File: src/rtl/cathode_mux.sv
// Registered 8:1 cathode pattern multiplexer for the 8-digit seven-segment display.
// One aclk of latency from digit_select / dig* to cathode; synchronous reset blanks the bus.
module cathode_mux #(
    parameter int                   NUM_DIGITS = 8,
    parameter int                   SEL_W      = 3,
    parameter int                   SEG_W      = 7,
    parameter logic [0:SEG_W-1]     BLANK_VAL  = 7'b1111111
) (
    input  logic                 aclk,
    input  logic                 reset,
    input  logic [0:SEL_W-1]     digit_select,
    input  logic [0:SEG_W-1]     dig0,
    input  logic [0:SEG_W-1]     dig1,
    input  logic [0:SEG_W-1]     dig2,
    input  logic [0:SEG_W-1]     dig3,
    input  logic [0:SEG_W-1]     dig4,
    input  logic [0:SEG_W-1]     dig5,
    input  logic [0:SEG_W-1]     dig6,
    input  logic [0:SEG_W-1]     dig7,
    output logic [0:SEG_W-1]     cathode
);

    logic [0:SEG_W-1] dig_bus [NUM_DIGITS];
    logic [0:SEG_W-1] next_pattern;

    always_comb begin
        dig_bus[0] = dig0;
        dig_bus[1] = dig1;
        dig_bus[2] = dig2;
        dig_bus[3] = dig3;
        dig_bus[4] = dig4;
        dig_bus[5] = dig5;
        dig_bus[6] = dig6;
        dig_bus[7] = dig7;
    end

    // Bit 0 of digit_select is the MSB, so the vector reads directly as the digit index.
    always_comb begin
        next_pattern = BLANK_VAL;
        case (digit_select)
            3'd0:    next_pattern = dig_bus[0];
            3'd1:    next_pattern = dig_bus[1];
            3'd2:    next_pattern = dig_bus[2];
            3'd3:    next_pattern = dig_bus[3];
            3'd4:    next_pattern = dig_bus[4];
            3'd5:    next_pattern = dig_bus[5];
            3'd6:    next_pattern = dig_bus[6];
            3'd7:    next_pattern = dig_bus[7];
            default: next_pattern = BLANK_VAL;
        endcase
    end

    always_ff @(posedge aclk) begin
        if (reset) begin
            cathode <= BLANK_VAL;
        end else begin
            cathode <= next_pattern;
        end
    end

endmodule

File: config.mk
export PLATFORM = ihp-sg13g2
export DESIGN_NAME = cathode_mux
export DESIGN_NICKNAME = d
export VERILOG_FILES = /design/src/rtl/cathode_mux.sv
export SDC_FILE = /design/constraint.sdc
export NUM_CORES = 1
export LEC_CHECK = 0
export BUFFER_PORTS_ARGS = -buffer_cell sg13g2_buf_1
export CORE_AREA = 20 20 83 86
export DETAILED_ROUTE_END_ITERATION = 10
export DIE_AREA = 0 0 103 106
export HOLD_SLACK_MARGIN = 0.15
export MAX_ROUTING_LAYER = Metal4
export PLACE_DENSITY = 0.8
export SLEW_MARGIN = 40
export SYNTH_ARGS = -nofsm -noshare
export SYNTH_HDL_FRONTEND = slang
export SYNTH_SLANG_ARGS = --single-unit
File: constraint.sdc
create_clock -name aclk -period 1.6 [get_ports aclk]
set_input_delay 0.16 -clock aclk [delete_from_list [all_inputs] [get_ports aclk]]
set_output_delay 0.16 -clock aclk [all_outputs]
set_load 0.02 [all_outputs]
==> results of run 1 <==
[worst max-delay path, delay by kind of cell]
| family | cells | cell delay (ns) |
|---|---|---|
| AO/OA/AOI/OAI | 2 | 0.27 |
| buffers and inverters | 2 | 0.33 |
| AND/OR/NAND/NOR | 2 | 0.22 |
[layout make-up]
class                      count  share of cell area, %
clock inverter                 1                 0.3012
tie                            7                  2.811
clock buffer                   3                  1.506
timing repair buffer          76                  30.62
sequential                     7                  18.98
inverter                       1                 0.4016
multi-input combinational     56                  45.38
[layer usage]
layer,up-vias,part of all wire (%)
Metal1,438,-
Metal2,349,60
Metal3,30,36
Metal4,0,3.4
Metal5,-,0
[cells in the mapped netlist]
cell type / instances / area share [%]
nor2b_1: 4 / 2.7
mux4_1: 6 / 17
buf_8: 2 / 3.5
a221oi_1: 5 / 5.4
tiehi: 1 / 0.54
nand3_1: 3 / 2.0
nand2_1: 1 / 0.54
o21ai_1: 4 / 2.7
nand3b_1: 1 / 0.94
a21oi_2: 1 / 1.1
a22oi_1: 4 / 3.2
nor2_1: 3 / 1.6
nand4_1: 1 / 0.81
buf_16: 2 / 6.7
inv_2: 1 / 0.54
buf_4: 2 / 2.2
a21oi_1: 2 / 1.3
nand2b_1: 5 / 3.4
and2_1: 2 / 1.3
or2_1: 3 / 2.0
mux2_1: 11 / 15
dfrbpq_1: 7 / 26
[per-stage QoR]
step	cell area (sq um)	hold slack [ns]	power [W]
after floorplan	1388	0.2688	0.0003437
after global placement	1774	0.3757	0.0003805
after detailed placement	1774	0.3888	0.0003862
after CTS	1807	0.2274	0.0004642
after global routing	1807	0.2257	0.0004852
final	1807	0.2241	0.0004651
[logic make-up (layout without fill, tap and decap cells)]
family | after synthesis | in the layout | share of synthesized area, %
AND/OR/NAND/NOR | 23 | 23 | 15.39
flip-flops | 7 | 7 | 25.51
other | 1 | 7 | 0.5399
buffers and inverters | 7 | 81 | 12.96
AO/OA/AOI/OAI | 16 | 16 | 13.76
multiplexers | 17 | 17 | 31.85
[path summary, 6_finish.rpt]
| path | from | to | slack, ns | cells after the start |
|---|---|---|---|---|
| worst max-delay path | digit_select[2] | cathode[2] | 0.66 | 6 |
| worst min-delay path | dig2[5] | cathode[5] | 0.22 | 3 |
[power by group through the flow]
stage	clock network (W)	registers, W	logic [W]
after global routing	0.0000883	0.000243	0.000154
after detailed placement	0	0.000245	0.000141
after CTS	0.0000801	0.000243	0.000141
after global placement	0	0.000245	0.000135
final	0.0000813	0.000243	0.000141
after floorplan	0	0.000255	0.0000891
==> flow_summary.toml, run 1 <==
[detailed_routing]
drt_iter0_markers = 70
remaining_drc_errors = 0
drt-metal2-wl_mm = 2.601
wl_metal3_mm = 1.551
dr.pass1.iters = 4
wl_per_cell_microns = 28.48
vias = 817
ant_nets = 0
wl_metal4_microns = 147
via_per_inst = 5.411
wirelength_mm = 4.300

[floorplan]
ios = 68
die-area_sq_um = 10920
coreArea_sq_um = 3774
initial_core_util_pct = 35.62
die_height_microns = 106
fp-row-count = 16
die_w_microns = 103
taps = 0

[layout]
top_register = "cathode"
utilization_pct = 47.88
fin_nets = 213
final_common_cell = "buf_1"
register_area_sq_um = 342.9
multi_input_area_sq_um = 820.1
final_cells = 151
fillers = 248
n_antenna_cell = 0
drive_above_1_share_pct = 3.974
reg_top3 = "cathode: 7 flops"
area_delta_synth_final_pct = 34.41
largest_reg_flops = 7
final_cell_mix = "buf_1 (75), mux2_1 (11), dfrbpq_1 (7), tiehi (7), mux4_1 (6)"

[grt]
grt_use_metal3_pct = 6.419
grt_pass1_wl_mm = 5.954
grt_usage_pct = 7.499
first_global_vias = 788
antenna_found_initial = 0
grtUsagemetal4_pct = 0
grt_overflow = 0
grt_max_degree = 9
top_usage_layer = "Metal2"
use_metal2_pct = 16.51

[sta]
drv_slew = 0
setup_tns_ns = 0
setup_viol_count_final = 0
min_period_ns = 0.9406
period_share_pct = 58.79
fanout_violations = 0
slew_headroom_pct = 91.48
hold_viol_final = 0
rsz0062_at_grt = "no"
setup_ws_ns = 0.6594
max_freq_mhz = 1063
tightest_slew_ns = 0.2137

[clocking]
cts_max_path_buffers = 2
cts_root_buffer = "buf_2"
postCtsSetupRepairBufs = 0
htree_levels = 1
cts_hold_buf = 0
cts_buffers = 3
numClockSinks = 7
post_cts_resized = 0
cts.clk_slew.worst_paths_ns = 0.05
cts_tree = "done"

[power]
p_per_area_nw_per_um2 = 257.4
intPower_w = 0.0003573
power_switching_w = 0.0001077
power_frac_comb_pct = 30.4
p_leak_nw = 128.9
clkPwrFrac_pct = 17.5
ir_drop_mv = 1.248
sequentialPowerShare_pct = 52.2
swShare_pct = 23.16

[worst_setup_path]
crit_top_cell = "buf_1"
crit_fanout = 8
critPathRequiredTime_ns = 1.64
cp_cell_sequence = "buf_1, buf_1, nor2_1, and2_1, a221oi_1, o21ai_1"
cp.arrival_ns = 0.98
crit_type = "primary input to flop"
cp_slowest_stage_delay_ns = 0.20
startpoint_type = "primary input"
cp-end-kind = "flop"
cpMaxStageDelayCell = "buf_1"

[logic_synthesis]
ys_seq_area_share_pct = 25.51
synth_area_per_cell_sq_um = 18.94
ys_ff_latch = 7
synth_area_sq_um = 1344
syn_inst = 71
yosys.cell_types.count = 22
yosysWarnings = 1

[placement]
gp_congestion = 0.6961
dp_hpwl_mm = 3.919
place_inst = 147
post-place-ws_ns = 0.4932
portBuffers = 67

[job]
cap_viol_max_count = 0

[min_path]
hp-class = "primary input to flop"

[status]
status = "complete, no violations"
Power figures use the tool's default switching activity.
==> inputs of run 2 (changes only) <==
Settings changed: PLACE_DENSITY 0.8 to 0.82.
Clock period 1.6 ns to 0.8 ns, I/O delays scaled along.
==> run 2 against run 1 <==
  * Non-clock buffer count increased by 5
  * Final area increased by 5.1%
  * Core utilization increased by 2.5 points
  * Routed wire length decreased by 1.7%
  * Clock power increased by 87%
  * Final cell count increased by 3.3%
  * Global-route usage increased by 0.15 points
  * Combinational power increased by 110%
  * Total power increased by 100%
  * Die area unchanged
  * Critical path depth unchanged
  * Worst hold slack got worse by 0.065 ns
  * Critical path type unchanged
==> flow_summary.toml, run 2 (synthesis gave the netlist of run 1 again) <==
[status]
status = "complete, no violations"

[clocking]
cts_root_buffer = "buf_2"
cts_hold_buf = 0
postCtsSetupRepairBufs = 0
htree_levels = 1
cts_max_path_buffers = 2
numClockSinks = 7
post_cts_resized = 0
cts.clk_slew.worst_paths_ns = 0.04
cts_tree = "done"
cts_buffers = 3

[layout]
final_cell_mix = "buf_1 (73), mux2_1 (11), buf_2 (8)"
drive_above_1_share_pct = 8.333
largest_reg_flops = 7
area_delta_synth_final_pct = 41.30
stdcell_area_sq_um = 1900
n_antenna_cell = 0
reg_top3 = "cathode: 7 flops"
fillers = 233
top_register = "cathode"
fin_nets = 218
final_common_cell = "buf_1"

[grt]
antenna_found_initial = 0
grt_overflow = 0
first_global_vias = 918
grt_pass1_wl_mm = 6.372
grt_max_degree = 9
grt_usage_pct = 7.648

[job]
cap_viol_max_count = 0

[worst_setup_path]
cp.arrival_ns = 0.74
cpMaxStageDelayCell = "a221oi_1"
cp_top_family = "compound AO/OA/AOI/OAI gates"
cp-end-kind = "flop"
crit_top_cell = "o21ai_1"
crit_buf_inv = 2
startpoint_type = "primary input"
crit_fanout = 7
cp_slowest_stage_delay_ns = 0.18
critPathRequiredTime_ns = 0.82
cp_cell_sequence = "buf_1, buf_2, nand2b_1, o21ai_1, a221oi_1, o21ai_1"
crit_type = "primary input to flop"

[floorplan]
die_height_microns = 106
ios = 68
initial_core_util_pct = 35.62
die_w_microns = 103
taps = 0
coreArea_sq_um = 3774
die-area_sq_um = 10920
fp-row-count = 16

[sta]
hold_viol_final = 0
period_share_pct = 89.72
max_freq_mhz = 1393
fanout_violations = 0
min_period_ns = 0.7177
drv_slew = 0
rsz0062_at_grt = "no"
setup_viol_count_final = 0
tightest_slew_ns = 0.1742
setup_tns_ns = 0
slew_headroom_pct = 93.05

[detailed_routing]
drt_iter0_markers = 87
ant_nets = 0
via_per_inst = 5.282
dr.pass1.iters = 4
wirelength_mm = 4.227
vias = 824
wl_per_cell_microns = 27.10
remaining_drc_errors = 0

[placement]
portBuffers = 67
placed_cell_area_sq_um = 1863
gp_congestion = 0.6723
dp_hpwl_mm = 3.927

[power]
ir_drop_mv = 1.285
p_per_area_nw_per_um2 = 494.9
p_leak_nw = 126.7

[min_path]
hp-class = "primary input to flop"
-- run 2: changes by cell type in the layout (fill, tap and decap cells not counted), sizes merged --
cell / before / now
buf: 79 / 84
-- run 2: where the power goes --
group          total (W)  switching (W)  internal [W]
registers       0.000486     0.00000342      0.000482
clock network   0.000152      0.0000748     0.0000776
logic           0.000302       0.000130      0.000172
total           0.000940       0.000208      0.000732
-- run 2: final timing paths --
kind,from,end,depth (start not counted)
worst max-delay path,digit_select[1],cathode[2],6
worst min-delay path,dig2[5],cathode[5],3
-- run 2: metrics by stage --
step	util, %	std cells	hold slack (ns)	total power [W]	setup WS, ns
final	50.34	156	0.1587	0.0009402	0.08226
after detailed placement	49.38	152	0.3080	0.0007906	-0.1191
after global placement	49.38	152	0.2984	0.0007772	-0.04780
after CTS	50.24	156	0.1564	0.0009432	0.03948
after global routing	50.34	156	0.1568	0.0009900	0.02025
after floorplan	-	77	0.1888	0.0006875	0.1264
-- run 2: routing by layer --
layer	global-route usage (%)	routed length, microns	part of all wire (%)	vias up
Metal2	16.41	2562	61	350
Metal3	6.847	1483	35	27
Metal5	-	0	0	-
Metal1	-	-	-	447
Metal4	0	181	4.3	0
-- run 2: cell type report --
type / instances / area [sq um] / area share [%]
clock buffers: 3 / 27.22 / 1.433
flip-flops and latches: 7 / 342.9 / 18.05
inverters: 1 / 7.258 / 0.3820
repair buffers: 81 / 645.9 / 34.00
clock inverters: 1 / 5.443 / 0.2865
tie cells: 7 / 50.80 / 2.674
multi-input cells: 56 / 820.1 / 43.17
==> inputs of run 3 (changes only) <==
Settings changed: ABC_AREA set to 1, PLACE_DENSITY 0.82 to 0.84.
==> run 3 against run 2 <==
  * Synthesized cell count rose by 82%
  * Total power rose by 1.9%
  * Worst hold slack better by 0.011 ns
  * Final area grew 16%
  * Largest cell class unchanged
  * Critical path depth is 2 higher
  * Critical path type unchanged
  * First-iteration DRC count decreased by 6.9%
==> flow_summary.toml, run 3 <==
[status]
status = "complete, no violations"

[detailed_routing]
ant_nets = 0
wl_per_cell_microns = 20.85
via_per_inst = 4.645
wirelength_mm = 4.878
drt_iter0_markers = 81
wl_metal3_mm = 2.167
wl_metal4_microns = 73
vias = 1087
dr.pass1.iters = 4
remaining_drc_errors = 0
drt-metal2-wl_mm = 2.638

[logic_synthesis]
synth_comb_area_leader = "simple AND/OR/NAND/NOR gates"
yosysTopAreaCellShare_pct = 24.26
ys_seq_area_share_pct = 24.26
synth_common_cells = "nand2_1 (31), nand3_1 (26), nor2b_1 (20)"
synth_top_area_cell = "dfrbpq_1"
synth_simple_gate_area_share_pct = 61.11
synth_area_leaders = "dfrbpq_1 (24%), nand3_1 (17%), nand2_1 (16%), nor2b_1 (13%), nor2_1 (5.6%)"
muxShareOfSynthArea_pct = 0
synth_area_sq_um = 1413
ys_ff_latch = 7
synth_compound_area_share_pct = 4.619
synth-xor-area-share_pct = 0
yosysWarnings = 1
synth_area_per_cell_sq_um = 10.96
yosysMostFrequentCell = "nand2_1"
yosys.cell_types.count = 19
synthFlopType = "dfrbpq_1"
syn_inst = 129

[floorplan]
coreArea_sq_um = 3774
initial_core_util_pct = 37.45
die_w_microns = 103
ios = 68
die_height_microns = 106
fp-row-count = 16
die-area_sq_um = 10920
taps = 0

[power]
p_per_area_nw_per_um2 = 435.1
clkPwrFrac_pct = 17.7
swShare_pct = 25.43
power_switching_w = 0.0002437
sequentialPowerShare_pct = 51.3
ir_drop_mv = 2.462
power_frac_comb_pct = 31.0
intPower_w = 0.0007145
p_leak_nw = 100.3

[placement]
placed_cell_area_sq_um = 2087
portBuffers = 67
gp_congestion = 0.7256
dp_hpwl_mm = 4.273

[worst_setup_path]
cp-end-kind = "flop"
cp.arrival_ns = 0.75
cp_cell_sequence = "buf_1, buf_8, buf_1, nand3_1, nor2b_1, nor2_1, nor2b_1, nand2_1"
crit_type = "primary input to flop"
cp_top_family = "simple AND/OR/NAND/NOR gates"
startpoint_type = "primary input"
cp_slowest_stage_delay_ns = 0.14
cpMaxStageDelayCell = "nand3_1"
crit_buf_inv = 3
crit_fanout = 4
critPathRequiredTime_ns = 0.84

[layout]
reg_top3 = "cathode: 7 flops"
final_common_cell = "buf_1"
area_delta_synth_final_pct = 55.84
n_antenna_cell = 0
top_register = "cathode"
fin_nets = 296
final_cell_mix = "buf_1 (85), nand2_1 (31), nand3_1 (26)"
drive_above_1_share_pct = 8.547
largest_reg_flops = 7
fillers = 266
stdcell_area_sq_um = 2203

[min_path]
whs_endpoint = "cathode[3]"
holdPathStages = 5
hp-class = "primary input to flop"
timing.hold.worst.start = "dig7[3]"

[sta]
period_share_pct = 89.23
setup_tns_ns = 0
max_freq_mhz = 1401
fanout_violations = 0
hold_viol_final = 0
tightest_slew_ns = 0.2597
rsz0062_at_grt = "no"
min_period_ns = 0.7138
drv_slew = 0
setup_viol_count_final = 0
slew_headroom_pct = 89.64

[grt]
grt_usage_pct = 8.960
grt_pass1_wl_mm = 7.603
grt_overflow = 0
grt_max_degree = 7
antenna_found_initial = 0
first_global_vias = 1168

[clocking]
cts_root_buffer = "buf_2"
cts_max_path_buffers = 2
cts_tree = "done"
postCtsSetupRepairBufs = 0
cts.clk_slew.worst_paths_ns = 0.06
cts_buffers = 3
htree_levels = 1
numClockSinks = 7

[job]
cap_viol_max_count = 0
==> run 3: logic make-up (layout without fill, tap and decap cells) <==
group           count (synthesis)  in the layout
other cells                     1              7
compound gates                  7              7
simple gates                  102            102
flops                           7              7
buf+inv                        12            111
==> run 3: metrics by stage <==
stage	power (W)	worst slack, ns	hold WS [ns]	cells	util (%)
2_1_floorplan	0.0006467	0.1335	0.1918	135	-
3_3_place_gp	0.0007728	-0.06469	0.2676	225	55.29
3_5_place_dp	0.0007775	-0.08451	0.2894	225	55.29
4_1_cts	0.0009578	0.07638	0.1704	234	58.32
5_1_grt	0.001011	0.01426	0.1730	234	58.37
6_report	0.0009583	0.08616	0.1695	234	58.37
==> run 3: layer usage <==
| layer | GRT usage [%] | up-vias | part of all wire (%) |
|---|---|---|---|
| Metal1 | - | 629 | - |
| Metal2 | 16.32 | 442 | 54 |
| Metal3 | 10.11 | 16 | 44 |
| Metal4 | 0 | 0 | 1.5 |
| Metal5 | - | - | 0 |
==> run 3: what timing repair did <==
| item | 4_1_cts | 5_1_grt |
|---|---|---|
| endpoints found under the setup margin | 0 | 5 |
| hold endpoints to repair | 3 | 0 |
| hold buffers | 5 | 0 |
| resized for setup | 0 | 1 |
==> run 3: how the worst max path moves through the flow <==
stage	start	to	slack, ns	cells past startpoint
after global placement	digit_select[2]	cathode[3]	-0.06	8
after CTS	digit_select[2]	cathode[2]	0.08	8
after floorplan	digit_select[1]	cathode[0]	0.13	6
after detailed placement	digit_select[2]	cathode[2]	-0.08	8
after global routing	digit_select[2]	cathode[2]	0.01	8
final	digit_select[1]	cathode[1]	0.09	8
==> run 3: final cells by class <==
type	count	area [sq um]	share of cell area [%]
inverters	9	56.25	2.554
tie cells	7	50.80	2.306
clock inverters	1	5.443	0.2471
multi-input cells	109	929.0	42.17
clock buffers	3	27.22	1.236
repair buffers	98	791.1	35.91
flip-flops and latches	7	342.9	15.57
==> run 3: tightest hold or removal path: cells and delay by family <==
kind | cells | cell delay, ns
AND/OR/NAND/NOR | 4 | 0.14
buffers and inverters | 1 | 0.05
==> run 3: power by group through the flow <==
stage,sequential (W),combinational (W),clock [W]
2_1_floorplan,0.000518,0.000129,0
3_3_place_gp,0.000497,0.000276,0
3_5_place_dp,0.000498,0.000280,0
4_1_cts,0.000492,0.000296,0.000170
5_1_grt,0.000493,0.000331,0.000187
6_report,0.000491,0.000297,0.000170
